===== src/rtl/multi_edge_detect.sv =====
// multi_edge_detect
//   Per-channel synchroniser, glitch filter and edge detector with sticky
//   event flags and a saturating aggregate event counter.
//
// Parameters
//   WIDTH          number of independent channels (1..32)
//   SYNC_STAGES    synchroniser depth per channel (2..4)
//   FILTER_CYCLES  cycles a changed input must hold before acceptance (1..255)
//   CNT_WIDTH      width of edge_count
//
// Ports
//   clk         rising-edge clock
//   reset       asynchronous active-low reset
//   in          raw asynchronous channel inputs
//   mode        shared event select: 00 none, 01 rise, 10 fall, 11 both
//   ack         write-one-to-clear for pending
//   clear       synchronous clear of edge_count (same-cycle events still count)
//   out         one-cycle event pulse per channel (registered)
//   level       filtered, synchronised channel level (registered)
//   pending     sticky per-channel event flags
//   irq         OR of pending
//   edge_count  saturating count of all events
//
// Handshake: there is no valid/ready flow control. out is a pure one-cycle
// strobe; pending holds each event until software acks it, and a new event
// in the ack cycle wins over the ack.
module multi_edge_detect #(
  parameter int WIDTH         = 4,
  parameter int SYNC_STAGES   = 2,
  parameter int FILTER_CYCLES = 3,
  parameter int CNT_WIDTH     = 8
) (
  input  logic                 clk,
  input  logic                 reset,
  input  logic [WIDTH-1:0]     in,
  input  logic [1:0]           mode,
  input  logic [WIDTH-1:0]     ack,
  input  logic                 clear,
  output logic [WIDTH-1:0]     out,
  output logic [WIDTH-1:0]     level,
  output logic [WIDTH-1:0]     pending,
  output logic                 irq,
  output logic [CNT_WIDTH-1:0] edge_count
);

  localparam int FCW = (FILTER_CYCLES < 1) ? 1 : $clog2(FILTER_CYCLES + 1);
  localparam int PCW = $clog2(WIDTH + 1);
  // Sum width wide enough that count + popcount can never wrap before the
  // saturation compare.
  localparam int SW  = ((CNT_WIDTH > PCW) ? CNT_WIDTH : PCW) + 1;

  localparam logic [FCW-1:0]       FC_LAST = FCW'(FILTER_CYCLES - 1);
  localparam logic [CNT_WIDTH-1:0] CNT_MAX = {CNT_WIDTH{1'b1}};

  logic [WIDTH-1:0]     sync_q [SYNC_STAGES];
  logic [WIDTH-1:0]     s;
  logic [FCW-1:0]       cnt_q  [WIDTH];
  logic [FCW-1:0]       cnt_d  [WIDTH];
  logic [WIDTH-1:0]     level_q, level_d;
  logic [WIDTH-1:0]     rise, fall;
  logic [WIDTH-1:0]     out_q, out_d;
  logic [WIDTH-1:0]     pending_q, pending_d;
  logic [CNT_WIDTH-1:0] count_q, count_d;
  logic [PCW-1:0]       pop;
  logic [SW-1:0]        base, sum;

  assign s = sync_q[SYNC_STAGES-1];

  // Filter: a channel's counter advances only while the synchronised input
  // disagrees with the accepted level; any agreement restarts the window,
  // so short excursions never reach acceptance.
  always_comb begin
    level_d = level_q;
    rise    = '0;
    fall    = '0;
    for (int i = 0; i < WIDTH; i++) begin
      cnt_d[i] = '0;
      if (s[i] != level_q[i]) begin
        if (cnt_q[i] == FC_LAST) begin
          level_d[i] = s[i];
          rise[i]    = s[i];
          fall[i]    = ~s[i];
        end else begin
          cnt_d[i] = cnt_q[i] + FCW'(1);
        end
      end
    end
  end

  // Level tracking is unconditional; mode only gates the reported events.
  assign out_d = (rise & {WIDTH{mode[0]}}) | (fall & {WIDTH{mode[1]}});

  // pending and edge_count react to the cycle in which out is high, so they
  // update one edge after the pulse appears.
  assign pending_d = out_q | (pending_q & ~ack);

  always_comb begin
    pop = '0;
    for (int i = 0; i < WIDTH; i++) begin
      pop = pop + PCW'(out_q[i]);
    end
  end

  always_comb begin
    base    = clear ? '0 : SW'(count_q);
    sum     = base + SW'(pop);
    count_d = (sum > SW'(CNT_MAX)) ? CNT_MAX : sum[CNT_WIDTH-1:0];
  end

  always_ff @(posedge clk or negedge reset) begin
    if (!reset) begin
      for (int k = 0; k < SYNC_STAGES; k++) begin
        sync_q[k] <= '0;
      end
      for (int i = 0; i < WIDTH; i++) begin
        cnt_q[i] <= '0;
      end
      level_q   <= '0;
      out_q     <= '0;
      pending_q <= '0;
      count_q   <= '0;
    end else begin
      sync_q[0] <= in;
      for (int k = 1; k < SYNC_STAGES; k++) begin
        sync_q[k] <= sync_q[k-1];
      end
      for (int i = 0; i < WIDTH; i++) begin
        cnt_q[i] <= cnt_d[i];
      end
      level_q   <= level_d;
      out_q     <= out_d;
      pending_q <= pending_d;
      count_q   <= count_d;
    end
  end

  assign out        = out_q;
  assign level      = level_q;
  assign pending    = pending_q;
  assign irq        = |pending_q;
  assign edge_count = count_q;

endmodule


===== config.mk =====
export PLATFORM = ihp-sg13g2
export DESIGN_NAME = multi_edge_detect
export DESIGN_NICKNAME = d
export VERILOG_FILES = /design/src/rtl/multi_edge_detect.sv
export SDC_FILE = /design/constraint.sdc
export NUM_CORES = 1
export LEC_CHECK = 0
export BUFFER_PORTS_ARGS = -buffer_cell sg13g2_buf_2
export CORE_MARGIN = 20
export CORE_UTILIZATION = 58
export DETAILED_ROUTE_END_ITERATION = 6
export PLACE_DENSITY = 0.82
export SETUP_SLACK_MARGIN = 0.5
export SYNTH_ARGS = -nofsm -noshare
export SYNTH_HDL_FRONTEND = slang
export SYNTH_SLANG_ARGS = --single-unit
export TNS_END_PERCENT = 20

===== constraint.sdc =====
create_clock -name clk -period 3.1 [get_ports clk]
set_input_delay 0.155 -clock clk [delete_from_list [all_inputs] [get_ports clk]]
set_output_delay 0.155 -clock clk [all_outputs]
set_load 0.01 [all_outputs]

Yosys cells after proc, flatten, opt, wreduce, memory -nomap -nowiden
Index checks and enable logic that the tools add are counted.

word-level totals
  memories = 0
  output and inout bits = 21
  input bits = 13
  memory bits (writable) = 0
  bits in registers = 36
  latch bits = 0
  bits in read-only memories = 0

operators by class
  multipliers = 0
  shifts and indexed selects = 0
  $lt $le $gt $ge = 1
  equality and inequality tests = 8
  reduce and logical (&&, ||, !) cells = 5
  mux-type cells = 26
  divide/modulo/power cells = 0
  bitwise logic cells = 10
  add/sub/neg operators = 8

operators with widths
  cell                                                number
  two-way mux 1 bit                                   16
  two-way mux 2 bit                                   8
  two-way mux 8 bit                                   2
  AND 4 bit                                           3
  adder 8 x 3 -> 9 bit                                1
  > comparator 9 x 8 -> 1 bit, second input constant  1
  adder 2 x 1 -> 2 bit, second input constant         4
  == test 2 bit, second input constant                4
  OR 4 bit                                            2
  AND reduction 2 bit                                 4
  != test 1 bit                                       4
  inverter 1 bit                                      4
  inverter 4 bit                                      1
  OR reduction 4 bit                                  1
  adder 2 x 1 -> 3 bit                                1
  adder 3 x 1 -> 3 bit                                1
  adder 1 x 1 -> 2 bit                                1

Longest topological paths before layout
Gate-level depths: netlist (run 1).

  depth in word-level cells = 6
  gate-level depth with buffers = 7
  mapped depth without buffers = 5

Least setup slack after synthesis (run 1)
No wires, ideal clock.

  path kind = flip-flop to flip-flop
  from = reg out_q[3], in the netlist out[3]
  to = reg count_q[6], in the netlist edge_count[6]
  data arrival time = 0.949 ns
  slack = 2.014 ns
  clock period less this slack = 1.086 ns
  cell stages (with the launch flop) = 8
  path buffers = 2
  cell sequence = dfrbpq_1 > buf_8 > a21o_1 > and3_1 > a221oi_1 > buf_4 > nand2b_1 > a221oi_1

on the way
  word-level cells in the longest chain between the ends = 4

RTL lines
  what                         line  source
  from (decl)                  61    logic [WIDTH-1:0] out_q, out_d;
  from (signal assigned)       131   out_q <= out_d;
  adder 3 x 1 -> 3 bit (*)     100   pop = pop + PCW'(out_q[i]);
  adder 8 x 3 -> 9 bit (*)     106   sum = base + SW'(pop);
  > comparator 9 x 8 -> 1 bit  107   count_d = (sum > SW'(CNT_MAX)) ? CNT_MAX : sum[CNT_WIDTH-1:0];
  two-way mux 8 bit (*)        107
  net count_d[6]               63    logic [CNT_WIDTH-1:0] count_q, count_d;
  to (signal assigned)         133   count_q <= count_d;
  to (decl)                    63

Mark *: on every way through the listed nets, which the timed path passes. The rest lies on a longest branch.
A chain may end at the register's enable or synchronous reset.

Worst setup path in the final report (run 1)
  from = reg out_q[3], in the netlist out[3]
  to = reg count_q[1], in the netlist edge_count[1]

Same word-level chain as after synthesis.

==> results of run 1 <==
==> synthesized netlist by cell type, drive strengths merged <==
master	count
mux2	5
o21ai	3
and4	1
nand3b	6
buf	5
nor2	8
nand2b	7
or4	1
nor2b	16
dfrbpq	36
and3	1
nand3	7
a21oi	8
or2	2
nor3	9
xnor2	5
nand2	7
or3	2
xor2	1
a221oi	3
and2	1
inv	13
a22oi	4
nand4	3
a21o	5
==> registers in the layout (all words and copies together), names as in the netlist <==
name	cells
sync_q	4
edge_count	8
pending	4
s	4
cnt_q	8
level	4
out	4
==> area by class of cell <==
type                    instances  area, sq um
clock inverters                 4         21.8
clock buffers                   9          131
flip-flops and latches         36         1760
multi-input cells             105         1100
fillers                       230         1400
inverters                      13         70.8
repair buffers                 46          412
==> path summary, 6_finish.rpt <==
check	startpoint	depth (start not counted)	to	slack (ns)
max	out[3]$_DFF_PN0_	7	edge_count[1]$_DFF_PN0_	1.70
min	in[1]	1	sync_q[5]$_DFF_PN0_	0.02
max reg2reg	out[3]$_DFF_PN0_	7	edge_count[1]$_DFF_PN0_	1.70
min reg2reg	sync_q[6]$_DFF_PN0_	0	s[2]$_DFF_PN0_	0.20
max in group asynchronous	reset	4	pending[0]$_DFF_PN0_	2.28
min in group asynchronous	reset	1	cnt_q[0]$_DFF_PN0_	0.11
==> kinds of logic after synthesis <==
logic type	after synthesis	share of synthesized area
simple gates	71	0.223
flops	36	0.583
compound gates	23	0.0828
buf+inv	18	0.0516
xor+xnor	6	0.0288
mux	5	0.0300
==> metrics by stage <==
stage	area [sq um]	power [mW]	hold slack, ns
floorplan	3020	0.909	0.184
global placement	3320	0.974	0.184
detailed placement	3320	0.989	0.184
CTS	3470	1.20	0.00941
global route	3500	1.25	0.000159
finish	3500	1.19	0.0228
==> worst register-to-register path, stage delays in order, from the launching register on <==
cell	delay, ns
dfrbpq_1	0.20
buf_1	0.14
o21ai_1	0.11
nand4_1	0.13
a221oi_1	0.31
buf_1	0.19
nand3b_1	0.12
nand3_1	0.06
==> power by group through the flow <==
stage	sequential (mW)	combinational (mW)	clock (mW)
6_report	0.787	0.194	0.214
4_1_cts	0.786	0.196	0.221
3_3_place_gp	0.788	0.186	0
2_1_floorplan	0.792	0.117	0
5_1_grt	0.796	0.216	0.238
3_5_place_dp	0.795	0.194	0
==> routing by layer <==
metal   up-vias  wire length, um  global-route usage
Metal3       25             2100              0.0904
Metal5        -                0                   0
Metal2      558             2850               0.155
Metal1      677                -                   -
Metal4        0               83                   0
==> out/summary.txt, run 1 <==
Vias in the first global route -> 1288
GR Overflow Total -> 0
All-Layer GR Usage -> 0.0593
I/O pin cnt -> 34
Mean Syn Cell Area -> 19.0 sq um
Die height -> 112 um
Commonest non-fill, non-tap cells in the layout -> dfrbpq_1, buf_2, inv_1
First-pass GRT wire length -> 8020 um
Min cycle time layout -> 1.40 ns
Synth area leaders -> dfrbpq_1, nor2b_1, mux2_1, nor3_1, nand3b_1
Max Cap Violations -> 0
# Post-CTS Setup Buffers -> 0
Power per cell area -> 341 nW/um^2
Ant. Diodes -> 0
Initial Utilization -> 0.617
Comb power frac -> 0.162
RSZ-0062 raised after global routing -> false
Via-per-instance ratio -> 5.92
FP Rows -> 18
Clock Latency Late Sink -> 0.22 ns
Sink Count -> 36
Synth cell types -> 29
Wire per inst -> 23.6 um
Outcome -> completed
Hold WC Path Type -> input port to flop
Max-fanout violation count -> 0
Root Driver -> buf_4
NetSw -> 0.236 mW
Antenna-violating nets left -> 0
Leading area contributor after synthesis -> dfrbpq_1
TritonCTS buffer count -> 9
Slew HR -> 0.873
Final worst-path cycle share -> 0.450
H-tree depth -> 3
Largest net degree at the start of global routing -> 9
Power Internal -> 0.959 mW
Final Net Count -> 224
Final hold vios -> 0
Critical Path AT -> 1.49 ns
Clock Power Share -> 0.179
Hold buffers post-CTS -> 0
CP Launch Type -> flop
Crit path max-delay family -> compound AO/OA/AOI/OAI gates
Worst Path Required -> 3.20 ns
Clock skew -> 0.00411 ns
Final Max Slew Viols -> 0
Die ar. -> 12600 sq um
Initial antenna violation count -> 0
Clk slew on worst S/H paths -> 0.04 ns
WL final -> 5030 um
Synthesis-to-finish area growth -> 15.8%
Maximum vdd drop -> 2.81 mV
Synthesized flop and latch total -> 36
CTS tree -> done
Final count of negative-setup-slack endpoints -> 0
Placed cells -> 198
GPL Wtd Cong -> 0.503
P_leak -> 107 nW
Critical Path Most Common Cell -> buf_1
Post_cts resized -> 0
Dpl ws -> 1.73 ns
Yosys warnings -> 1
Final std cells w/o fill -> 213
Worst path bufs/invs -> 2
Maximum fanout along the worst path -> 8
Sequential Power Share -> 0.659
Slew at the pin with the worst max-slew slack -> 0.319 ns
Syn nets -> 172
Util after Layout -> 0.715
Slowest stage delay, CP -> 0.31 ns
Area share of the largest cell type after synthesis -> 0.583
DRC -> 0
Most common cell after layout, fill and taps aside -> dfrbpq_1
FMAX -> 717 MHz
Via count -> 1260
Mapped cell area -> 3020 sq um
Dpl hpwl -> 3950 um
CTS Buffer Depth -> 2
Crit path max-delay cell type -> a221oi_1
Worst setup margin -> 1.70 ns
Synthesized instance count -> 159
Kind of end point of the critical path -> flop
Die W -> 112 um
Crit path kind -> flop to flop
Core Region -> 4900 sq um
Setup TNS -> 0 ns
Cell chain of the critical path -> buf_1, o21ai_1, nand4_1, a221oi_1, buf_1, nand3b_1, nand3_1
Share of cells above drive strength 1 -> 0.216
DRT Pass-1 Iters -> 4
Switching share of total power -> 0.197
Tapcells -> 0
Seq/Total Area, Yosys -> 0.583
Detailed Route Iter0 Violations -> 78
Port bufs -> 33
Note: power is estimated with default switching activity, not from simulation.
==> run 2: changes to the inputs <==
--- a/config.mk
+++ b/config.mk
@@ -7,9 +7,9 @@
 export LEC_CHECK = 0
 export BUFFER_PORTS_ARGS = -buffer_cell sg13g2_buf_2
 export CORE_MARGIN = 20
-export CORE_UTILIZATION = 58
+export CORE_UTILIZATION = 49
 export DETAILED_ROUTE_END_ITERATION = 6
-export PLACE_DENSITY = 0.82
+export PLACE_DENSITY = 0.73
 export SETUP_SLACK_MARGIN = 0.5
 export SYNTH_ARGS = -nofsm -noshare
 export SYNTH_HDL_FRONTEND = slang
==> constraint.sdc (replaced) <==
create_clock -name clk -period 1.28 [get_ports clk]
set_input_delay 0.064 -clock clk [delete_from_list [all_inputs] [get_ports clk]]
set_output_delay 0.064 -clock clk [all_outputs]
set_load 0.01 [all_outputs]
==> run 2 against run 1 <==
- sequential power is 140% higher
- power is 150% higher
- die area is 12% higher
- via count is 5.7% higher
- global-route usage is 0.60 points lower
- clock skew is 0.0043 ns higher
- cell area is 8.0% higher
- worst hold slack better by 0.030 ns
- critical path type unchanged
- critical endpoint is now edge_count[6]$_DFF_PN0_
- largest power group unchanged
- highest routed layer unchanged
==> out/summary.txt, run 2 (same netlist as run 1, synthesis figures left out) <==
CTS Buffer Depth -> 2
Worst setup margin -> 0.130 ns
I/O pin cnt -> 34
Largest net degree at the start of global routing -> 9
Total power -> 2.95 mW
Via-per-instance ratio -> 5.60
R2R depth -> 6
Clk slew on worst S/H paths -> 0.04 ns
DRT Pass-1 Iters -> 4
Outcome -> completed
Metal2 Track Usage GR -> 0.136
Crit path capture -> edge_count[6]$_DFF_PN0_
Slew at the pin with the worst max-slew slack -> 0.218 ns
Grt peak-use layer -> Metal2
Util after Layout -> 0.640
Reg-to-Reg Start -> out[3]$_DFF_PN0_
R2r setup slk -> 0.13 ns
Most common cell after layout, fill and taps aside -> buf_2
WL final -> 5090 um
Worst Path Required -> 1.35 ns
Maximum vdd drop -> 8.19 mV
Maximum fanout along the worst path -> 8
Final hold vios -> 0
Hold WC Path Type -> input port to flop
Core Region -> 5910 sq um
Dpl hpwl -> 3780 um
Die ar. -> 14100 sq um
GRT Metal3 Usage -> 0.0839
Worst setup path start -> out[3]$_DFF_PN0_
Kind of end point of the critical path -> flop
Via count -> 1332
Slew HR -> 0.913
Antenna-violating nets left -> 0
Setup TNS -> 0 ns
Dpl ws -> 0.0941 ns
GRT Metal4 Usage -> 0
Power per cell area -> 781 nW/um^2
Final count of negative-setup-slack endpoints -> 0
Die height -> 119 um
Max Cap Violations -> 0
FP Rows -> 20
Initial Utilization -> 0.511
RSZ-0062 raised after global routing -> true
Ant. Diodes -> 0
Synthesis-to-finish area growth -> 25.1%
Detailed Route Iter0 Violations -> 40
Commonest non-fill, non-tap cells in the layout -> buf_2, dfrbpq_1, buf_1
Root Driver -> buf_4
Die W -> 119 um
GPL Wtd Cong -> 0.529
Initial antenna violation count -> 0
Vias in the first global route -> 1365
Final worst-path cycle share -> 0.899
All-Layer GR Usage -> 0.0533
DRC -> 0
Critical Path AT -> 1.22 ns
Min cycle time layout -> 1.15 ns
TritonCTS buffer count -> 9
CP Launch Type -> flop
Final Max Slew Viols -> 0
Clock skew -> 0.00843 ns
Tapcells -> 0
Max-fanout violation count -> 0
GR Overflow Total -> 0
P_leak -> 155 nW
CTS tree -> done
Crit Reg-Reg Endpoint -> edge_count[6]$_DFF_PN0_
Final Net Count -> 246
Wire per inst -> 21.4 um
Sink Count -> 36
H-tree depth -> 3
Share of cells above drive strength 1 -> 0.256
FMAX -> 869 MHz
First-pass GRT wire length -> 8090 um
Crit path kind -> flop to flop
Clock Latency Late Sink -> 0.23 ns
Port bufs -> 33
run 2: cell types whose count changed in the layout (fill, tap and decap cells not counted), sizes merged:
cell	before	now
buf	53	74
dlygate4sd3	2	6
run 2: where the power goes:
group,switching [mW],internal [mW]
clock network,0.264,0.293
registers,0.106,1.80
logic,0.209,0.280
total,0.580,2.37
run 2: cell type report:
| type | count | area (sq um) |
|---|---|---|
| clock buffer | 12 | 152 |
| clock inverter | 4 | 21.8 |
| fill | 307 | 2130 |
| inverter | 13 | 72.6 |
| multi-input combinational | 105 | 1120 |
| sequential | 36 | 1770 |
| timing repair buffer | 68 | 650 |
run 2: per-layer routing:
layer / wire [um] / up-vias
Metal1: - / 727
Metal2: 2820 / 590
Metal3: 2240 / 15
Metal4: 33 / 0
Metal5: 0 / -
run 2: how the worst min path moves through the flow:
stage / startpoint / endpoint / slack, ns / cells after the start
2_1_floorplan: in[0] / sync_q[4]$_DFF_PN0_ / 0.1 / 0
3_3_place_gp: in[2] / sync_q[6]$_DFF_PN0_ / 0.16 / 1
3_5_place_dp: in[2] / sync_q[6]$_DFF_PN0_ / 0.16 / 1
4_1_cts: mode[0] / out[1]$_DFF_PN0_ / 0.04 / 3
5_1_grt: reset / edge_count[7]$_DFF_PN0_ / 0.04 / 1
6_report: mode[0] / out[1]$_DFF_PN0_ / 0.05 / 3
run 2: repair_timing:
action                                  CTS  global route
pin swaps                                 5             5
setup buffers                            15             2
endpoints found under the hold margin     6             0
hold buffers                              6             0
resized for setup                         8             4
endpoints found under the setup margin    9            10
run 2: per-stage QoR:
step                cell area (sq um)  cells  hold slack [ns]
floorplan                        3030    159           0.0962
global placement                 3330    199            0.155
detailed placement               3330    199            0.156
CTS                              3760    236           0.0430
global route                     3780    238           0.0417
finish                           3780    238           0.0531
run 2: critical path: stages (launching register included):
cell and delay (ns):
dfrbpq_2 0.22, a21o_1 0.14, and3_1 0.14, a221oi_1 0.10, buf_2 0.15, nand2b_1 0.10, a221oi_1 0.16
==> run 3: changes to the inputs <==
--- a/config.mk
+++ b/config.mk
@@ -9,7 +9,7 @@
 export CORE_MARGIN = 20
 export CORE_UTILIZATION = 49
 export DETAILED_ROUTE_END_ITERATION = 6
-export PLACE_DENSITY = 0.73
+export PLACE_DENSITY = 0.75
 export SETUP_SLACK_MARGIN = 0.5
 export SYNTH_ARGS = -nofsm -noshare
 export SYNTH_HDL_FRONTEND = slang
==> run 3 against run 2 <==
- via count decreased by 0.15%
- largest cell class unchanged
- final cell count decreased by 3.4%
- fmax decreased by 1.9%
- critical path depth unchanged
- register-to-register slack got worse by 0.02 ns
- flip-flop and latch count unchanged
- clock skew about the same
- sequential share of layout area increased by 1.1 points
- global-route usage about the same
==> out/summary.txt, run 3 (same netlist as run 1, synthesis figures left out) <==
Outcome -> completed
Tapcells -> 0
Clk slew on worst S/H paths -> 0.04 ns
H-tree depth -> 3
Die ar. -> 14100 sq um
Detailed Route Iter0 Violations -> 45
GR Overflow Total -> 0
I/O pin cnt -> 34
Hold WC Path Type -> input port to async pin
Most common cell after layout, fill and taps aside -> buf_2
Largest net degree at the start of global routing -> 9
Initial antenna violation count -> 0
Wire per inst -> 22.7 um
CTS Buffer Depth -> 2
Max Cap Violations -> 0
Critical Path AT -> 1.25 ns
Top sig layer -> Metal4
Sink Count -> 36
Initial Utilization -> 0.511
Final Max Slew Viols -> 0
Maximum fanout along the worst path -> 8
Slew at the pin with the worst max-slew slack -> 0.229 ns
First-pass GRT wire length -> 8220 um
Final count of negative-setup-slack endpoints -> 0
CP Launch Type -> flop
Min cycle time layout -> 1.17 ns
DRT Pass-1 Iters -> 4
Kind of end point of the critical path -> flop
Max-fanout violation count -> 0
Die W -> 119 um
Synthesis-to-finish area growth -> 22.3%
Die height -> 119 um
Power per cell area -> 798 nW/um^2
Crit path kind -> flop to flop
Clock skew -> 0.00848 ns
Final hold vios -> 0
Metal4 WL -> 154 um
Util after Layout -> 0.625
TritonCTS buffer count -> 9
Ant. Diodes -> 0
FP Rows -> 20
P_leak -> 162 nW
Number of filler cells placed in the layout -> 295
Dpl hpwl -> 3940 um
Via-per-instance ratio -> 5.78
GPL Wtd Cong -> 0.519
Maximum vdd drop -> 6.47 mV
Slew HR -> 0.909
Root Driver -> buf_4
CTS tree -> done
Antenna-violating nets left -> 0
Metal2 Routed Length -> 2800 um
Final worst-path cycle share -> 0.916
Setup TNS -> 0 ns
FMAX -> 852 MHz
Share of cells above drive strength 1 -> 0.248
Port bufs -> 33
WL final -> 5220 um
Core Region -> 5910 sq um
RSZ-0062 raised after global routing -> true
All-Layer GR Usage -> 0.0535
Vias in the first global route -> 1357
Final Net Count -> 238
Via count -> 1330
Wire length on Metal3 -> 2260 um
Commonest non-fill, non-tap cells in the layout -> buf_2, dfrbpq_1, buf_1
DRC -> 0
Worst Path Required -> 1.35 ns
Clock Latency Late Sink -> 0.22 ns
## run 3: cell types whose count changed in the layout (fill, tap and decap cells not counted), sizes merged
cell,before,now
buf,74,66
## run 3: layout make-up
cell class | instances | area [sq um] | area share
sequential | 36 | 1770 | 0.479
clock inverter | 4 | 21.8 | 0.00589
inverter | 13 | 72.6 | 0.0196
timing repair buffer | 60 | 555 | 0.150
multi-input combinational | 105 | 1120 | 0.304
clock buffer | 12 | 152 | 0.0412
## run 3: where the power goes
part           switching (mW)  internal, mW  total [mW]
Clock                   0.263         0.293       0.556
Sequential              0.106          1.80        1.91
Combinational           0.214         0.273       0.487
## run 3: critical path, cell delays in order, from the launching register on
cell	delay, ns
dfrbpq_2	0.21
o21ai_1	0.11
nand4_1	0.14
a221oi_1	0.21
buf_2	0.18
inv_2	0.04
a221oi_1	0.14
## run 3: repair_timing
action	CTS	global route
endpoints found under the setup margin	9	9
pin swaps	4	2
hold endpoints to repair	6	0
cloned	0	0
gates resized for setup	5	1
hold buffers	6	0
setup buffers	5	2
## run 3: worst paths after layout
path / slack (ns) / cells past startpoint / to / from
setup / recovery: 0.11 / 6 / edge_count[6]$_DFF_PN0_ / out[0]$_DFF_PN0_
hold / removal: 0.06 / 1 / edge_count[7]$_DFF_PN0_ / reset
setup reg to reg: 0.11 / 6 / edge_count[6]$_DFF_PN0_ / out[0]$_DFF_PN0_
hold reg to reg: 0.20 / 0 / s[3]$_DFF_PN0_ / sync_q[7]$_DFF_PN0_
max in group asynchronous: 0.77 / 3 / level[2]$_DFFE_PN0P_ / reset
min in group clk: 0.06 / 3 / out[2]$_DFF_PN0_ / mode[1]
## run 3: stage by stage
step	cells	setup WS, ns	hold WS [ns]	cell area [sq um]	power, mW
2_1_floorplan	159	0.244	0.0962	3030	2.20
3_3_place_gp	201	0.151	0.155	3350	2.37
3_5_place_dp	201	0.112	0.156	3350	2.39
4_1_cts	228	0.155	0.0472	3680	2.98
5_1_grt	230	0.0444	0.0376	3700	3.09
6_report	230	0.107	0.0581	3700	2.95
## run 3: per-layer routing
layer,vias to the layer above,track usage
Metal4,0,0.00137
Metal1,712,-
Metal2,582,0.142
Metal3,36,0.0793
Metal5,-,0
